This design was run with a modified .lib file in place of the original IHP SG13G2 PDK's. Gate delays, capacitances and power were changed (see the excerpt below), so these are not the results of the original IHP SG13G2. The PDK's .lef, .gds and wire RC files are unchanged.

==> src/rtl/uart_arb_pkg.sv <==
// Shared types and helpers for the UART TX arbiter.
// TAG_BASE is only referenced when UART_TX_ARB_SOURCE_TAG_EN is defined.
package uart_arb_pkg;

  typedef enum logic [1:0] {
    IDLE   = 2'd0,
    HEADER = 2'd1,
    GRANT  = 2'd2
  } arb_state_t;

  localparam logic [7:0] TAG_BASE = 8'hA0;

  // Increment with an explicit wrap at n, so non-power-of-two counts are safe.
  function automatic int unsigned ptr_inc(input int unsigned ptr, input int unsigned n);
    return (ptr + 1 >= n) ? 0 : ptr + 1;
  endfunction

endpackage

==> src/rtl/rr_picker.sv <==
// Combinational round-robin picker. It returns the first set request at or
// after i_ptr, wrapping modulo NUM_REQ.
module rr_picker #(
  parameter int NUM_REQ = 4,
  parameter int IDX_W   = $clog2(NUM_REQ)
) (
  input  logic [NUM_REQ-1:0] i_req,
  input  logic [IDX_W-1:0]   i_ptr,
  output logic               o_found,
  output logic [IDX_W-1:0]   o_idx
);

  logic [IDX_W-1:0] w_idx;

  // The scan runs from the farthest slot down to i_ptr, so the nearest hit is written last.
  always_comb begin
    o_found = 1'b0;
    o_idx   = '0;
    w_idx   = '0;
    for (int k = NUM_REQ - 1; k >= 0; k--) begin
      w_idx = IDX_W'((int'(i_ptr) + k) % NUM_REQ);
      if (i_req[w_idx]) begin
        o_found = 1'b1;
        o_idx   = w_idx;
      end
    end
  end

endmodule

==> src/rtl/uart_tx_arbiter.sv <==
// Packet-locked round-robin arbiter in front of the UART TX port.
// A grant is released on req_last or after MAX_BURST bytes, whichever comes first.
// Optional: define UART_TX_ARB_SOURCE_TAG_EN to prefix every grant with a
// TAG_BASE|grant_id header byte.
module uart_tx_arbiter
  import uart_arb_pkg::*;
#(
  parameter int DATA_WIDTH = 8,
  parameter int NUM_REQ    = 4,
  parameter int MAX_BURST  = 16
) (
  input  logic                          clk,
  input  logic                          reset_n,
  input  logic                          ena,
  input  logic [NUM_REQ*DATA_WIDTH-1:0] req_data,
  input  logic [NUM_REQ-1:0]            req_valid,
  input  logic [NUM_REQ-1:0]            req_last,
  output logic [NUM_REQ-1:0]            req_ready,
  output logic [DATA_WIDTH-1:0]         tx_data,
  output logic                          tx_valid,
  input  logic                          tx_ready,
  output logic [$clog2(NUM_REQ)-1:0]    grant_id,
  output logic                          busy
);

  localparam int IDX_W = $clog2(NUM_REQ);
  localparam int CNT_W = $clog2(MAX_BURST + 1);

  arb_state_t       r_state;
  logic [IDX_W-1:0] r_rr_ptr;
  logic [IDX_W-1:0] r_grant_id;
  logic [CNT_W-1:0] r_burst_cnt;
  logic             r_busy;

  logic                  w_found;
  logic [IDX_W-1:0]      w_pick;
  logic                  w_xfer;
  logic                  w_release;
  logic [DATA_WIDTH-1:0] w_bytes [NUM_REQ];

  for (genvar g = 0; g < NUM_REQ; g++) begin : g_unpack
    assign w_bytes[g] = req_data[g*DATA_WIDTH +: DATA_WIDTH];
  end

  rr_picker #(.NUM_REQ(NUM_REQ), .IDX_W(IDX_W)) u_picker (
    .i_req   (req_valid),
    .i_ptr   (r_rr_ptr),
    .o_found (w_found),
    .o_idx   (w_pick)
  );

  assign grant_id  = r_grant_id;
  assign busy      = r_busy;
  assign w_xfer    = tx_valid && tx_ready && ena;
  assign w_release = (r_state == GRANT) && w_xfer &&
                     (req_last[r_grant_id] || (r_burst_cnt == CNT_W'(MAX_BURST - 1)));

  // TX side: header or pass-through of the granted requester, all gated by ena.
  always_comb begin
    tx_valid  = 1'b0;
    tx_data   = '0;
    req_ready = '0;
    if (ena) begin
      case (r_state)
`ifdef UART_TX_ARB_SOURCE_TAG_EN
        HEADER: begin
          tx_valid = 1'b1;
          tx_data  = DATA_WIDTH'(TAG_BASE) | DATA_WIDTH'(r_grant_id);
        end
`endif
        GRANT: begin
          tx_valid              = req_valid[r_grant_id];
          tx_data               = w_bytes[r_grant_id];
          req_ready[r_grant_id] = tx_ready;
        end
        default: ;
      endcase
    end
  end

  // Arbitration FSM. With ena low every register holds.
  always_ff @(posedge clk or negedge reset_n) begin
    if (!reset_n) begin
      r_state     <= IDLE;
      r_rr_ptr    <= '0;
      r_grant_id  <= '0;
      r_burst_cnt <= '0;
      r_busy      <= 1'b0;
    end else if (ena) begin
      case (r_state)
        IDLE: if (w_found) begin
          r_grant_id  <= w_pick;
          r_busy      <= 1'b1;
          r_burst_cnt <= '0;
`ifdef UART_TX_ARB_SOURCE_TAG_EN
          r_state     <= HEADER;
`else
          r_state     <= GRANT;
`endif
        end
`ifdef UART_TX_ARB_SOURCE_TAG_EN
        HEADER: if (w_xfer) r_state <= GRANT;
`endif
        GRANT: if (w_xfer) begin
          r_burst_cnt <= r_burst_cnt + CNT_W'(1);
          if (w_release) begin
            r_state  <= IDLE;
            r_busy   <= 1'b0;
            r_rr_ptr <= IDX_W'(ptr_inc(32'(r_grant_id), 32'(NUM_REQ)));
          end
        end
        default: r_state <= IDLE;
      endcase
    end
  end

endmodule

==> config.mk <==
export PLATFORM = ihp-sg13g2
export DESIGN_NAME = uart_tx_arbiter
export DESIGN_NICKNAME = d
export VERILOG_FILES = /design/src/rtl/uart_arb_pkg.sv /design/src/rtl/rr_picker.sv /design/src/rtl/uart_tx_arbiter.sv
export SDC_FILE = /design/constraint.sdc
export NUM_CORES = 1
export LEC_CHECK = 0
export BUFFER_PORTS_ARGS = -buffer_cell sg13g2_buf_2
export CORE_ASPECT_RATIO = 0.8
export CORE_MARGIN = 30
export CORE_UTILIZATION = 30
export CTS_CLUSTER_SIZE = 5
export DETAILED_ROUTE_END_ITERATION = 16
export HOLD_SLACK_MARGIN = 0.03
export LIB_FILES = /design/modified/sg13g2_stdcell_typ_1p20V_25C.lib
export PLACE_DENSITY_LB_ADDON = 0.15
export SYNTH_ARGS = -nofsm -noshare
export SYNTH_HDL_FRONTEND = slang
export SYNTH_SLANG_ARGS = --single-unit
==> constraint.sdc <==
create_clock -name clk -period 1 [get_ports clk]
set_clock_uncertainty 0.05 [all_clocks]
set_input_delay 0.2 -clock clk [delete_from_list [all_inputs] [get_ports clk]]
set_output_delay 0.2 -clock clk [all_outputs]
set_load 0.02 [all_outputs]
==> ihp-sg13g2_excerpts/config.mk <==
# Some lines of ihp-sg13g2/config.mk
# The design's config.mk overrides what is set with ?=.
export DONT_USE_CELLS += \
sg13g2_lgcp_1 \
sg13g2_sighold \
sg13g2_slgcp_1 \
sg13g2_dfrbp_2
export MIN_ROUTING_LAYER    ?= Metal2
export MAX_ROUTING_LAYER    ?= Metal5
==> ihp-sg13g2_excerpts/tech.lef <==
# Some lines of ihp-sg13g2/lef/sg13g2_tech.lef
LAYER Metal2
  TYPE ROUTING ;
  DIRECTION VERTICAL ;
  PITCH 0.48 ;
  WIDTH 0.20 ;
END Metal2
LAYER Metal3
  TYPE ROUTING ;
  DIRECTION HORIZONTAL ;
  PITCH 0.42 ;
  WIDTH 0.20 ;
END Metal3
LAYER Metal4
  TYPE ROUTING ;
  DIRECTION VERTICAL ;
  PITCH 0.48 ;
  WIDTH 0.20 ;
END Metal4
LAYER Metal5
  TYPE ROUTING ;
  DIRECTION HORIZONTAL ;
  PITCH 0.42 ;
  WIDTH 0.20 ;
END Metal5
# Some lines of ihp-sg13g2/lef/sg13g2_stdcell.lef
SITE CoreSite
  CLASS CORE ;
  SIZE 0.48 BY 3.78 ;
END CoreSite
==> ihp-sg13g2_excerpts/setRC.tcl <==
# Some lines of ihp-sg13g2/setRC.tcl
# Resistance in kohm and capacitance in pF, per um of wire. Final timing uses extracted values instead.
set_layer_rc -layer Metal2 -resistance 2.53519E-03 -capacitance 1.69121E-04
set_layer_rc -layer Metal3 -resistance 1.54329E-03 -capacitance 1.82832E-04
set_layer_rc -layer Metal4 -resistance 6.31424E-04 -capacitance 1.66454E-04
set_layer_rc -layer Metal5 -resistance 6.84051E-04 -capacitance 8.57431E-05
set_wire_rc -signal -resistance 2.07259E-03 -capacitance 1.73072E-04
set_wire_rc -clock -resistance 2.48603E-03 -capacitance 1.44812E-04
==> ihp-sg13g2_excerpts/modified/cells.lib <==
/* modified .lib (not the original values) */
/* Excerpt of the modified library that the flow read. It holds, for a selection of cell families,
   the type with the most total area after synthesis (run 1). It also covers part of the worst setup
   path after synthesis (run 1). Delay tables are given for some arcs of that path, cut to the rows
   and columns near its slews and loads. The other tables are samples, cut to their first index
   points. Everything else is left out. */
/* /design/modified/sg13g2_stdcell_typ_1p20V_25C.lib (modified) */
library (sg13g2_stdcell_typ_1p20V_25C) {
  delay_model : table_lookup;
  capacitive_load_unit (1,pf);
  leakage_power_unit : "1pW";
  time_unit : "1ns";
  voltage_unit : "1V";
  nom_voltage : 1.2;
  power_lut_template (POWER_7x7ds1) {
    variable_1 : input_transition_time;
    variable_2 : total_output_net_capacitance;
  }
  lu_table_template (TIMING_DELAY_7x7ds1) {
    variable_1 : input_net_transition;
    variable_2 : total_output_net_capacitance;
  }
  power_lut_template (passive_POWER_7x1ds1) {
    variable_1 : input_transition_time;
  }
  cell (sg13g2_a221oi_1) {
    area : 14.5152;
    cell_leakage_power : 399.376;
    pin (Y) {
      direction : "output";
      function : "!((A1*A2)+(B1*B2)+C1)";
      max_capacitance : 0.3;
      timing () {
        related_pin : "A1";
        timing_sense : negative_unate;
        timing_type : combinational;
        cell_rise (TIMING_DELAY_7x7ds1) {
          index_1 ("0.0186, 0.0966, 0.174");
          index_2 ("0.001, 0.0234");
          values ( \
            "0.107858, 0.310424", \
            "0.136488, 0.341178", \
            "0.156359, 0.364361" \
          );
        }
      }
    }
    pin (A1) {
      direction : "input";
      capacitance : 0.00228424;
    }
    pin (A2) {
      direction : "input";
      capacitance : 0.0023119;
    }
    pin (B1) {
      direction : "input";
      capacitance : 0.00225189;
    }
    pin (B2) {
      direction : "input";
      capacitance : 0.00232585;
    }
    pin (C1) {
      direction : "input";
      capacitance : 0.00219904;
    }
  }
  cell (sg13g2_and2_1) {
    area : 9.072;
    cell_leakage_power : 255.955;
    pin (X) {
      direction : "output";
      function : "(A*B)";
      max_capacitance : 0.3;
      timing () {
        related_pin : "A";
        timing_sense : positive_unate;
        timing_type : combinational;
        cell_rise (TIMING_DELAY_7x7ds1) {
          index_1 ("0.0186, 0.0966, 0.174");
          index_2 ("0.001, 0.0234");
          values ( \
            "0.0749162, 0.152643", \
            "0.111291, 0.190117", \
            "0.13516, 0.21492" \
          );
        }
      }
    }
    pin (A) {
      direction : "input";
      capacitance : 0.00272054;
    }
    pin (B) {
      direction : "input";
      capacitance : 0.00271365;
    }
  }
  cell (sg13g2_buf_2) {
    area : 9.072;
    pin (X) {
      direction : "output";
      function : "A";
      max_capacitance : 0.6;
      timing () {
        related_pin : "A";
        timing_sense : positive_unate;
        timing_type : combinational;
        cell_rise (TIMING_DELAY_7x7ds1) {
          index_1 ("0.0186, 0.0966");
          index_2 ("0.001, 0.0468, 0.078");
          values ( \
            "0.0712067, 0.160277, 0.215858", \
            "0.118756, 0.209198, 0.264719" \
          );
        }
      }
    }
    pin (A) {
      direction : "input";
      capacitance : 0.00293357;
    }
  }
  cell (sg13g2_buf_8) {
    area : 23.5872;
    cell_leakage_power : 1309.18;
    pin (X) {
      direction : "output";
      function : "A";
      max_capacitance : 2.4;
      timing () {
        related_pin : "A";
        timing_sense : positive_unate;
        timing_type : combinational;
        cell_rise (TIMING_DELAY_7x7ds1) {
          index_1 ("0.0966, 0.174, 0.3294");
          index_2 ("0.001, 0.1872");
          values ( \
            "0.118972, 0.212973", \
            "0.150211, 0.246705", \
            "0.195382, 0.297544" \
          );
        }
      }
    }
    pin (A) {
      direction : "input";
      capacitance : 0.00959367;
    }
  }
  cell (sg13g2_dfrbpq_1) {
    area : 48.9888;
    cell_leakage_power : 908.718;
    pin (Q) {
      direction : "output";
      function : "IQ";
      max_capacitance : 0.3;
      timing () {
        related_pin : "CLK";
        timing_sense : non_unate;
        timing_type : rising_edge;
        cell_rise (TIMING_DELAY_7x7ds1) {
          index_1 ("0.0186, 0.0966, 0.174");
          index_2 ("0.0234, 0.039");
          values ( \
            "0.190538, 0.22779", \
            "0.223344, 0.260695", \
            "0.245315, 0.282657" \
          );
        }
      }
    }
    pin (CLK) {
      direction : "input";
      capacitance : 0.00224344;
      internal_power () {
        rise_power (passive_POWER_7x1ds1) {
          index_1 ("0.0186, 0.0966, 0.174");
          values ( \
            "0.0166807, 0.0160974, 0.0161372" \
          );
        }
      }
    }
    pin (D) {
      direction : "input";
      capacitance : 0.00114989;
    }
    pin (RESET_B) {
      direction : "input";
      capacitance : 0.00412019;
    }
    ff (IQ,IQN) {
      clear : "RESET_B'";
      clocked_on : "CLK";
      next_state : "D";
    }
  }
  cell (sg13g2_inv_1) {
    area : 5.4432;
    cell_leakage_power : 174.519;
    pin (Y) {
      direction : "output";
      function : "!(A)";
      max_capacitance : 0.3;
      timing () {
        related_pin : "A";
        timing_sense : negative_unate;
        timing_type : combinational;
        cell_fall (TIMING_DELAY_7x7ds1) {
          index_1 ("0.0966, 0.174, 0.3294");
          index_2 ("0.001, 0.0234, 0.039");
          values ( \
            "0.0341284, 0.101351, 0.133715", \
            "0.0433498, 0.13063, 0.168708", \
            "0.0550126, 0.174442, 0.223564" \
          );
        }
      }
    }
    pin (A) {
      direction : "input";
      capacitance : 0.00301082;
    }
  }
  cell (sg13g2_mux4_1) {
    area : 38.1024;
    cell_leakage_power : 967.148;
    pin (X) {
      direction : "output";
      function : "(A0*(!S0*!S1))+(A1*(S0*!S1))+(A2*(!S0*S1))+(A3*(S0*S1))";
      max_capacitance : 0.3;
      timing () {
        related_pin : "A0";
        timing_sense : positive_unate;
        timing_type : combinational;
        cell_rise (TIMING_DELAY_7x7ds1) {
          index_1 ("0.0186, 0.0966, 0.174");
          index_2 ("0.001, 0.0234");
          values ( \
            "0.119619, 0.188942", \
            "0.148288, 0.217729", \
            "0.172263, 0.242528" \
          );
        }
      }
      internal_power () {
        related_pin : "S1";
        rise_power (POWER_7x7ds1) {
          index_1 ("0.0186, 0.0966");
          index_2 ("0.001, 0.0234");
          values ( \
            "0.0088494, 0.00920545", \
            "0.00919855, 0.0096298" \
          );
        }
      }
    }
    pin (A0) {
      direction : "input";
      capacitance : 0.00283805;
    }
    pin (A1) {
      direction : "input";
      capacitance : 0.00281493;
    }
    pin (A2) {
      direction : "input";
      capacitance : 0.00283667;
    }
    pin (A3) {
      direction : "input";
      capacitance : 0.00289967;
    }
    pin (S0) {
      direction : "input";
      capacitance : 0.00841376;
    }
    pin (S1) {
      direction : "input";
      capacitance : 0.00511841;
    }
  }
  cell (sg13g2_nand3_1) {
    area : 9.072;
    cell_leakage_power : 185.704;
    pin (Y) {
      direction : "output";
      function : "!(A*B*C)";
      max_capacitance : 0.3;
      timing () {
        related_pin : "A";
        timing_sense : negative_unate;
        timing_type : combinational;
        cell_rise (TIMING_DELAY_7x7ds1) {
          index_1 ("0.0186, 0.0966, 0.174");
          index_2 ("0.001, 0.0234");
          values ( \
            "0.0243377, 0.0849178", \
            "0.0468295, 0.12575", \
            "0.0579904, 0.158197" \
          );
        }
      }
    }
    pin (A) {
      direction : "input";
      capacitance : 0.00218863;
    }
    pin (B) {
      direction : "input";
      capacitance : 0.00228721;
    }
    pin (C) {
      direction : "input";
      capacitance : 0.00226417;
    }
  }
  cell (sg13g2_nor2b_1) {
    area : 9.072;
    cell_leakage_power : 362.117;
    pin (Y) {
      direction : "output";
      function : "!(A+!B_N)";
      max_capacitance : 0.3;
      internal_power () {
        related_pin : "B_N";
        rise_power (POWER_7x7ds1) {
          index_1 ("0.0186, 0.0966, 0.174");
          index_2 ("0.001, 0.0234, 0.039");
          values ( \
            "0.0059812, 0.00621048, 0.00619411", \
            "0.00584463, 0.00613811, 0.00626653", \
            "0.00579891, 0.00606847, 0.00607783" \
          );
        }
      }
    }
    pin (A) {
      direction : "input";
      capacitance : 0.0032743;
    }
    pin (B_N) {
      direction : "input";
      capacitance : 0.00253784;
    }
  }
  cell (sg13g2_nor3_1) {
    area : 9.072;
    pin (Y) {
      direction : "output";
      function : "!(A+B+C)";
      max_capacitance : 0.3;
      timing () {
        related_pin : "A";
        timing_sense : negative_unate;
        timing_type : combinational;
        cell_rise (TIMING_DELAY_7x7ds1) {
          index_1 ("0.0186, 0.0966");
          index_2 ("0.001, 0.0234");
          values ( \
            "0.0928876, 0.333478", \
            "0.123831, 0.366611" \
          );
        }
      }
    }
    pin (A) {
      direction : "input";
      capacitance : 0.0033723;
    }
    pin (B) {
      direction : "input";
      capacitance : 0.00338493;
    }
    pin (C) {
      direction : "input";
      capacitance : 0.00324661;
    }
  }
  cell (sg13g2_o21ai_1) {
    area : 9.072;
    cell_leakage_power : 269.743;
    pin (Y) {
      direction : "output";
      function : "!((A1+A2)*B1)";
      max_capacitance : 0.3;
      timing () {
        related_pin : "A1";
        timing_sense : negative_unate;
        timing_type : combinational;
        cell_rise (TIMING_DELAY_7x7ds1) {
          index_1 ("0.0186, 0.0966, 0.174");
          index_2 ("0.001, 0.0234");
          values ( \
            "0.0815466, 0.272825", \
            "0.116325, 0.312359", \
            "0.138938, 0.346193" \
          );
        }
      }
    }
    pin (A1) {
      direction : "input";
      capacitance : 0.00296696;
    }
    pin (A2) {
      direction : "input";
      capacitance : 0.00293973;
    }
    pin (B1) {
      direction : "input";
      capacitance : 0.00282447;
    }
  }
  cell (sg13g2_or2_1) {
    area : 9.072;
    cell_leakage_power : 264.258;
    pin (X) {
      direction : "output";
      function : "(A+B)";
      max_capacitance : 0.3;
      timing () {
        related_pin : "A";
        timing_sense : positive_unate;
        timing_type : combinational;
        cell_rise (TIMING_DELAY_7x7ds1) {
          index_1 ("0.0186, 0.0966");
          index_2 ("0.001, 0.0234, 0.039");
          values ( \
            "0.0518574, 0.112554, 0.152512", \
            "0.086048, 0.147226, 0.187233" \
          );
        }
      }
    }
    pin (A) {
      direction : "input";
      capacitance : 0.00264156;
    }
    pin (B) {
      direction : "input";
      capacitance : 0.00245792;
    }
  }
  cell (sg13g2_xor2_1) {
    area : 14.5152;
    cell_leakage_power : 293.859;
    pin (X) {
      direction : "output";
      function : "(A^B)";
      max_capacitance : 0.3;
      timing () {
        related_pin : "A";
        timing_sense : non_unate;
        timing_type : combinational;
        cell_rise (TIMING_DELAY_7x7ds1) {
          index_1 ("0.0186, 0.0966, 0.174");
          index_2 ("0.001, 0.0234");
          values ( \
            "0.0452192, 0.146814", \
            "0.0672515, 0.172301", \
            "0.0807345, 0.193755" \
          );
        }
      }
    }
    pin (A) {
      direction : "input";
      capacitance : 0.00494093;
    }
    pin (B) {
      direction : "input";
      capacitance : 0.00441662;
    }
  }
}
Results with the modified .lib:
# The excerpt's cells in the synthesized netlist (run 1)
# synth_cells_by_type
cell,n,total_area_um2
dfrbpq_1,10,489.9
mux4_1,10,381.0
nor2b_1,9,81.6
nand3_1,8,72.6
buf_8,3,70.8
o21ai_1,7,63.5
nor3_1,4,36.3
inv_1,6,32.7
a221oi_1,2,29.0
or2_1,3,27.2
and2_1,2,18.1
xor2_1,1,14.5
buf_2,1,9.1
other types (13),25,292.1
total,91,1618.4

# Cell delays on the worst setup path before layout (run 1)
# Ideal clock, no wire load.
# synth_path_start
path_kind,reg2out
launch_clock_arrival_ns,0.0000
# synth_arcs
cell,arc,edge_in_out,input_transition_ns,fanout,output_load_pF,arc_delay_ns
dfrbpq_1,CLK to Q,rise to rise,0.0000,2,0.0298,0.1979
buf_8,A to X,rise to rise,0.1106,6,0.0386,0.1437
buf_2,A to X,rise to rise,0.0462,10,0.0436,0.1713
inv_1,A to Y,rise to fall,0.1245,3,0.0097,0.0665
nor3_1,A to Y,fall to rise,0.0474,1,0.0200,0.3091
# synth_capture
arrival_time_ns,0.8884
t_required_ns,0.7500
path_slack_ns,-0.1384

Results with the modified .lib:
==> flow_summary.ini, run 1 <==
[timing]
slew_violations = 0
holdWs_ps = 168.1
fin_crit_ps = 1215
drv_fanout = 0
grt_setup_unrepaired = yes
fin_ws_ps = -215.3
max_slew_margin_pct = 95.04
finalSetupTns_ps = -2488
final_hold_viol_count = 0
tightest_slew_ps = 124.3
setup_violations = 18
fmax_mhz = 822.8
period_share_pct = 121.5

[worst_setup_path]
path_cells = buf_8, mux4_1, nor2b_2, buf_2
crit_slowest_cell = dfrbpq_2
crit_required_ps = 750
crit_path_max_incr_delay_ps = 200
worst-path-max-fanout = 5
ff2ff_path_depth = 6
arrival_ps = 970
path_class = reg -> out
crit_path_start_kind = register
end_kind = output pin

[yosys]
yosysTopAreaCellShare_pct = 30.27
synth_area_um2 = 1618
netlist_instances = 91
syn_area_per_cell_um2 = 17.79
yosysSeqAreaShare_pct = 30.27
ys_top_cells_by_count = 10 x dfrbpq_1, 10 x mux4_1, 9 x nor2b_1
synthFlopType = dfrbpq_1
ys_ff_latch = 10
syn_nets = 135
yosys.cell_types.count = 26
synth_area_leaders = dfrbpq_1 30%, mux4_1 24%, mux2_1 5.6%
yosys_warnings = 1
synth_area_leader_cell = dfrbpq_1

[global_route]
grt_antenna_before_repair = 0
grt_max_degree = 9
gr-total-overflow = 0
grt.total_usage_pct = 3.897
grt_pass1_wl_um = 7466
grt_pass1_vias = 1024

[floorplanning]
ios = 60
row_count = 17
die_h_um = 125.7
fp.dieArea_um2 = 17860
core_area_um2 = 5244
start_util_pct = 30.87
n_tap_cell = 0
die_w_um = 142.1

[clock_network]
cts_tree = built
htreeDepth = 1
clock_sinks = 10
cts_buffer_depth = 2
numCtsBuffers = 3
cts_root_buf = buf_4
path_clk_slew_ps = 50
clk_latency_ps = 220

[route]
wl_per_cell_um = 29.28
drt-pass1-iter-count = 4
num_vias = 974
drt_iter0_markers = 34
route.detailed.drc = 0
ant_nets = 0
vias_per_cell = 5.411
wl_um = 5270

[place]
placement.io_buffers = 59
dpl.cell_count = 165
dp_slack_ps = -59.43
hpwl_um = 4612
routabilityCongestion = 0.5737

[run]
max_cap_violations = 0

[pwr]
ir_drop_uv = 14150
p_leak_nw = 345.7
powerDensity_nw_per_um2 = 1445

[final_layout]
instances_no_fill = 180
nets = 225
fill_cells = 326
drive_above_1_share_pct = 52.22
diodes = 0
regArea_um2 = 495.3
multi_input_area_um2 = 1071
final_core_util_pct = 49.55
area_delta_synth_final_pct = 60.54

[run_status]
outcome = finished, violations left
violations = setup timing

[hold_path]
min_path_type = in -> async
## logic make-up after synthesis
| logic type | synth area share, % |
|---|---|
| AO/OA/AOI/OAI | 9.305 |
| XOR/XNOR | 0.8969 |
| buffers and inverters | 7.399 |
| flip-flops | 30.27 |
| multiplexers | 29.15 |
| AND/OR/NAND/NOR | 22.98 |
## repair_timing
item | 4_1_cts | 5_1_grt
hold endpoints to repair | 0 | 0
setup buffers | 8 | 3
pin swaps | 0 | 3
gates resized for setup | 11 | 6
hold buffers | 0 | 0
endpoints found under the setup margin | 14 | 18
## cell usage in the layout, fill, tap and decap left out, types with 2 or more instances in the layout
master / synthesis / final
mux2_1: 5 / 5
buf_4: 0 / 4
buf_1: 1 / 20
nand2_1: 4 / 3
a21o_1: 2 / 2
nor3_2: 0 / 4
or2_1: 3 / 3
buf_2: 1 / 59
nor2b_2: 0 / 8
a221oi_1: 2 / 2
inv_1: 6 / 5
and2_1: 2 / 2
a21oi_1: 2 / 2
buf_8: 3 / 11
nand3_1: 8 / 8
nand4_1: 2 / 2
dfrbpq_2: 0 / 3
nand2_2: 1 / 2
dfrbpq_1: 10 / 7
mux4_1: 10 / 10
nand2b_1: 3 / 3
o21ai_1: 7 / 7
## worst paths after layout
check / startpoint / to / slack [ps]
setup / recovery: grant_id[1] / tx_data[6] / -220
hold / removal: reset_n / grant_id[0] / 170
setup reg to reg: grant_id[1] / r_rr_ptr[1] / -60
hold reg to reg: r_burst_cnt[4] / r_burst_cnt[4] / 230
max in group asynchronous: reset_n / r_burst_cnt[2] / 530
min in group clk: r_burst_cnt[4] / r_burst_cnt[4] / 230
## sequential cells by signal, summed over array words and instances (netlist names)
name	flops
busy	1
r_rr_ptr	2
r_burst_cnt	5
grant_id	2
## final cells by class
type                            count  share of cell area [%]
Clock buffer                        4                   1.955
Multi-Input combinational cell     70                   41.20
Inverter                            6                   1.327
Timing Repair Buffer               90                   36.45
Sequential cell                    10                   19.06
## report_power, final
part | internal [mW] | total, mW | switching (mW)
logic | 1.47 | 2.17 | 0.697
clock network | 0.143 | 0.228 | 0.0853
registers | 1.21 | 1.36 | 0.148
## layer usage
layer / wire [um] / vias to the layer above / global-route usage [%]
Metal5: 0 / - / 0
Metal4: 18 / 0 / 0
Metal3: 2064 / 6 / 5.775
Metal2: 3187 / 434 / 10.30
Metal1: - / 534 / -
## worst max-delay path, delay by kind of cell (launching register included)
kind,cells,cell delay (ps)
buffers and inverters,2,260
muxes,1,190
DFF,1,200
and+or+nand+nor,1,100
## per-stage QoR
stage	instance area [um2]	power, mW
after floorplan	1682	2.730
after global placement	2341	3.172
after detailed placement	2341	3.191
after CTS	2533	3.667
after global routing	2598	3.906
final	2598	3.755
No activity file was read; power rests on OpenSTA's default activity.
==> run 2: changes to the inputs <==
--- a/config.mk
+++ b/config.mk
@@ -6,11 +6,10 @@
 export NUM_CORES = 1
 export LEC_CHECK = 0
 export BUFFER_PORTS_ARGS = -buffer_cell sg13g2_buf_2
-export CORE_ASPECT_RATIO = 0.8
-export CORE_MARGIN = 30
-export CORE_UTILIZATION = 30
+export CORE_AREA = 30 30 93 96
 export CTS_CLUSTER_SIZE = 5
 export DETAILED_ROUTE_END_ITERATION = 16
+export DIE_AREA = 0 0 123 126
 export HOLD_SLACK_MARGIN = 0.03
 export LIB_FILES = /design/modified/sg13g2_stdcell_typ_1p20V_25C.lib
 export PLACE_DENSITY_LB_ADDON = 0.15
Results with the modified .lib:
==> run 2 against run 1 <==
The run still ends with setup timing unresolved. Design area up 0.35%. Hold slack worse by 8.7 ps. Sequential cell count stayed put. Global-route usage rose by 0.72 points. Critical path type unchanged. Largest cell class unchanged. Highest routed layer unchanged.
==> flow_summary.ini, run 2 (synthesis gave the netlist of run 1 again) <==
[worst_setup_path]
crit_path_start_kind = register
path_class = reg -> out
crit_path_max_incr_delay_ps = 200
crit_slowest_cell = dfrbpq_2
arrival_ps = 970
path_cells = buf_16, mux4_1, nor2b_2, buf_8
end_kind = output pin
crit_required_ps = 750
worst-path-max-fanout = 8

[timing]
grt_setup_unrepaired = yes
setup_violations = 17
fmax_mhz = 821.0
fin_ws_ps = -218.0
fin_crit_ps = 1218
max_slew_margin_pct = 92.11
finalSetupTns_ps = -2526
final_hold_viol_count = 0
period_share_pct = 121.8
slew_violations = 0
tightest_slew_ps = 197.8
drv_fanout = 0

[final_layout]
diodes = 0
nets = 214
largest_reg_flops = 5
instances_no_fill = 169
fin_area_um2 = 2607
final_core_util_pct = 65.02
regArea_um2 = 495.3
area_delta_synth_final_pct = 61.10
multi_input_area_um2 = 1072
fill_cells = 204
regMostFlops = r_burst_cnt
drive_above_1_share_pct = 55.03
final_common_cell = buf_2
mostFrequentLayoutCells = 55 x buf_2, 15 x buf_8, 10 x mux4_1

[place]
postPlaceCellArea_um2 = 2348
dpl.cell_count = 162
placement.io_buffers = 59
hpwl_um = 4548
routabilityCongestion = 0.5548

[route]
num_vias = 955
drt-pass1-iter-count = 4
route.detailed.drc = 0
drt_iter0_markers = 56
ant_nets = 0
wl_per_cell_um = 31.79
vias_per_cell = 5.651
wl_um = 5372

[pwr]
p_leak_nw = 216.8
powerDensity_nw_per_um2 = 1470
ir_drop_uv = 11230

[global_route]
grt_max_degree = 9
gr-total-overflow = 0
grt_pass1_vias = 1028
grt_pass1_wl_um = 7689
grt_antenna_before_repair = 0
grt.total_usage_pct = 4.613

[run_status]
outcome = finished, violations left
violations = setup timing

[floorplanning]
ios = 60
n_tap_cell = 0
start_util_pct = 40.36
fp.dieArea_um2 = 15500
die_w_um = 123
die_h_um = 126
core_area_um2 = 4010
row_count = 17

[clock_network]
cts_tree = built
cts_buffer_depth = 2
htreeDepth = 1
clock_sinks = 10
numCtsBuffers = 3
cts_root_buf = buf_2
clk_latency_ps = 200
path_clk_slew_ps = 70

[run]
max_cap_violations = 0

[hold_path]
min_path_type = in -> reg
## run 2: timing repair
action                                 in CTS  in global routing
resized for setup                          12                 11
setup buffers                               3                  1
pin swaps                                   3                  1
endpoints found under the hold margin       0                  0
setup endpoints to repair                  14                 22
hold buffers                                0                  0
## run 2: layer usage
metal / track usage (%) / up-vias / wire length, um
Metal2: 13.44 / 431 / 3518
Metal3: 5.988 / 12 / 1814
Metal5: 0 / - / 0
Metal4: 0 / 0 / 39
Metal1: - / 512 / -
## run 2: area by class of cell
cell class / count / area share (%)
multi-input combinational: 70 / 41.13
sequential: 10 / 19.00
inverter: 6 / 1.253
timing repair buffer: 79 / 37.30
clock buffer: 4 / 1.322
## run 2: final timing paths
| kind | from | end | slack, ps | cells after the start |
|---|---|---|---|---|
| max | grant_id[1] | tx_data[2] | -220 | 4 |
| min | ena | r_burst_cnt[2] | 160 | 2 |
| max reg2reg | grant_id[1] | r_rr_ptr[0] | -50 | 6 |
| min reg2reg | r_burst_cnt[4] | r_burst_cnt[4] | 220 | 2 |
| max in group asynchronous | reset_n | r_rr_ptr[0] | 500 | 2 |
| min in group asynchronous | reset_n | r_burst_cnt[1] | 170 | 1 |
## run 2: stage by stage
| stage | hold slack [ps] | worst slack, ps | power [mW] |
|---|---|---|---|
| floorplan | 190.1 | -8.876 | 2.730 |
| global placement | 200.4 | -49.80 | 3.211 |
| detailed placement | 210.8 | -54.66 | 3.249 |
| CTS | 152.2 | -217.6 | 3.617 |
| global route | 148.6 | -283.4 | 3.983 |
| finish | 159.4 | -218.0 | 3.832 |
## run 2: report_power, final
group	internal, mW	switching (mW)
logic	1.60	0.745
registers	1.21	0.129
clock network	0.0829	0.0711
total	2.89	0.945
## run 2: worst max-delay path, delay by kind of cell, from the launching register on
kind	cells	cell delay, ps
simple gates	1	150
buf+inv	2	250
mux	1	180
flops	1	200
==> run 3: changes to the inputs <==
--- a/config.mk
+++ b/config.mk
@@ -6,10 +6,10 @@
 export NUM_CORES = 1
 export LEC_CHECK = 0
 export BUFFER_PORTS_ARGS = -buffer_cell sg13g2_buf_2
-export CORE_AREA = 30 30 93 96
+export CORE_AREA = 18 18 81 84
 export CTS_CLUSTER_SIZE = 5
 export DETAILED_ROUTE_END_ITERATION = 16
-export DIE_AREA = 0 0 123 126
+export DIE_AREA = 0 0 99 102
 export HOLD_SLACK_MARGIN = 0.03
 export LIB_FILES = /design/modified/sg13g2_stdcell_typ_1p20V_25C.lib
 export PLACE_DENSITY_LB_ADDON = 0.15
Results with the modified .lib:
==> run 3 against run 2 <==
The run still ends with setup timing unresolved. Total power up 1.8%. Routed wire length down 11%. Via count up 3.2%. Register-to-register slack about the same. Core utilization up 0.86 points. Sequential power about the same. Cell count up 2.4%. Sequential cell count unchanged.
==> flow_summary.ini, run 3 (synthesis gave the netlist of run 1 again) <==
[worst_setup_path]
crit_required_ps = 750
crit_path_start_kind = register
path_class = reg -> out
arrival_ps = 990
worst-path-max-fanout = 7
ff2ff_path_depth = 6
end_kind = output pin

[run_status]
violations = setup timing
outcome = finished, violations left

[global_route]
use_metal4_pct = 0
grt.total_usage_pct = 6.539
grt_pass1_wl_um = 7164
grt_max_degree = 9
grt_antenna_before_repair = 0
use_metal2_pct = 18.48
gr-total-overflow = 0
grt_pass1_vias = 1009
busiest_layer = Metal2
metal3_usage_pct = 8.696

[hold_path]
min_path_type = in -> reg
hold_depth = 2

[floorplanning]
row_count = 17
core_area_um2 = 4010
fp.dieArea_um2 = 10100
ios = 60
die_h_um = 102
n_tap_cell = 0
die_w_um = 99
start_util_pct = 40.36

[final_layout]
drive_above_1_share_pct = 53.18
fin_area_um2 = 2642
final_common_cell = buf_2
largest_reg_flops = 5
mostFrequentLayoutCells = 55 x buf_2, 16 x buf_8, 12 x buf_1
nets = 218
regMostFlops = r_burst_cnt
diodes = 0
fill_cells = 218
area_delta_synth_final_pct = 63.23

[timing]
slew_violations = 0
fin_ws_ps = -236.7
grt_setup_unrepaired = yes
fmax_mhz = 808.6
setup_violations = 20
finalSetupTns_ps = -2869
fin_crit_ps = 1237
period_share_pct = 123.7
drv_fanout = 0
tightest_slew_ps = 142.4
final_hold_viol_count = 0
max_slew_margin_pct = 94.32

[route]
drt_iter0_markers = 75
wl_um = 4777
ant_nets = 0
vias_per_cell = 5.699
route.detailed.drc = 0
num_vias = 986
drt-pass1-iter-count = 4
wl_per_cell_um = 27.61

[clock_network]
path_clk_slew_ps = 70
cts_tree = built
cts_hold_buf = 0
cts_root_buf = buf_2
clock_sinks = 10
numCtsBuffers = 3
cts_buffer_depth = 2
clk_latency_ps = 210
htreeDepth = 1

[place]
routabilityCongestion = 0.5299
hpwl_um = 3807
placement.io_buffers = 59
postPlaceCellArea_um2 = 2306

[run]
max_cap_violations = 0

[pwr]
total_power_mw = 3.900
ir_drop_uv = 8994
powerDensity_nw_per_um2 = 1476
p_leak_nw = 204.8
run 3: cell types whose count changed in the layout (fill, tap and decap cells not counted):
cell / change
nor2b_1: +2
nor2b_2: -2
inv_1: -1
buf_1: +3
buf_8: +1
a21oi_2: -1
inv_2: +1
a21oi_1: +1
run 3: final cells by class:
type                       count  area [um2]  share of cell area (%)
clock buffer                   4       34.47                   1.305
inverter                       6       34.47                   1.305
timing repair buffer          83        1018                   38.53
multi-input combinational     70        1060                   40.11
sequential                    10       495.3                   18.75
run 3: report_power, final:
group | switching (mW) | internal [mW] | total, mW
clock | 0.0775 | 0.0831 | 0.161
combinational | 0.726 | 1.66 | 2.39
sequential | 0.147 | 1.21 | 1.35
total | 0.951 | 2.95 | 3.90
run 3: repair_timing:
action                                  CTS  global route
gates cloned                              0             0
hold endpoints to repair                  0             0
pin swaps                                 3             2
gates resized for setup                  14            11
setup buffers                             8             2
endpoints found under the setup margin   14            25
run 3: stage by stage:
step                utilization (%)  hold WS, ps  setup slack, ps  instances
floorplan                         -        190.1           -8.876         91
global placement              57.51        200.2           -29.65        159
detailed placement            57.51        223.0           -35.65        159
CTS                           62.71        139.8           -227.3        171
global route                  65.88        136.2           -302.2        173
finish                        65.88        150.4           -236.7        173
run 3: worst paths after layout:
path                                      from              to  slack, ps
worst min-delay path                       ena  r_burst_cnt[2]        150
min in group asynchronous              reset_n  r_burst_cnt[4]        180
max in group asynchronous              reset_n     grant_id[1]        490
worst max register to register     grant_id[1]     r_rr_ptr[0]        -60
worst min register to register  r_burst_cnt[4]  r_burst_cnt[4]        230
worst max-delay path               grant_id[1]      tx_data[3]       -240
run 3: layer usage:
metal   up-vias  wire (um)
Metal4        0        141
Metal3       23       1661
Metal5        -          0
Metal2      442       2974
Metal1      521          -
run 3: critical path, stage by stage, from the launching register on:
cell and delay [ps]:
dfrbpq_2 210, buf_16 120, mux4_1 170, nor2b_2 150
buf_8 130
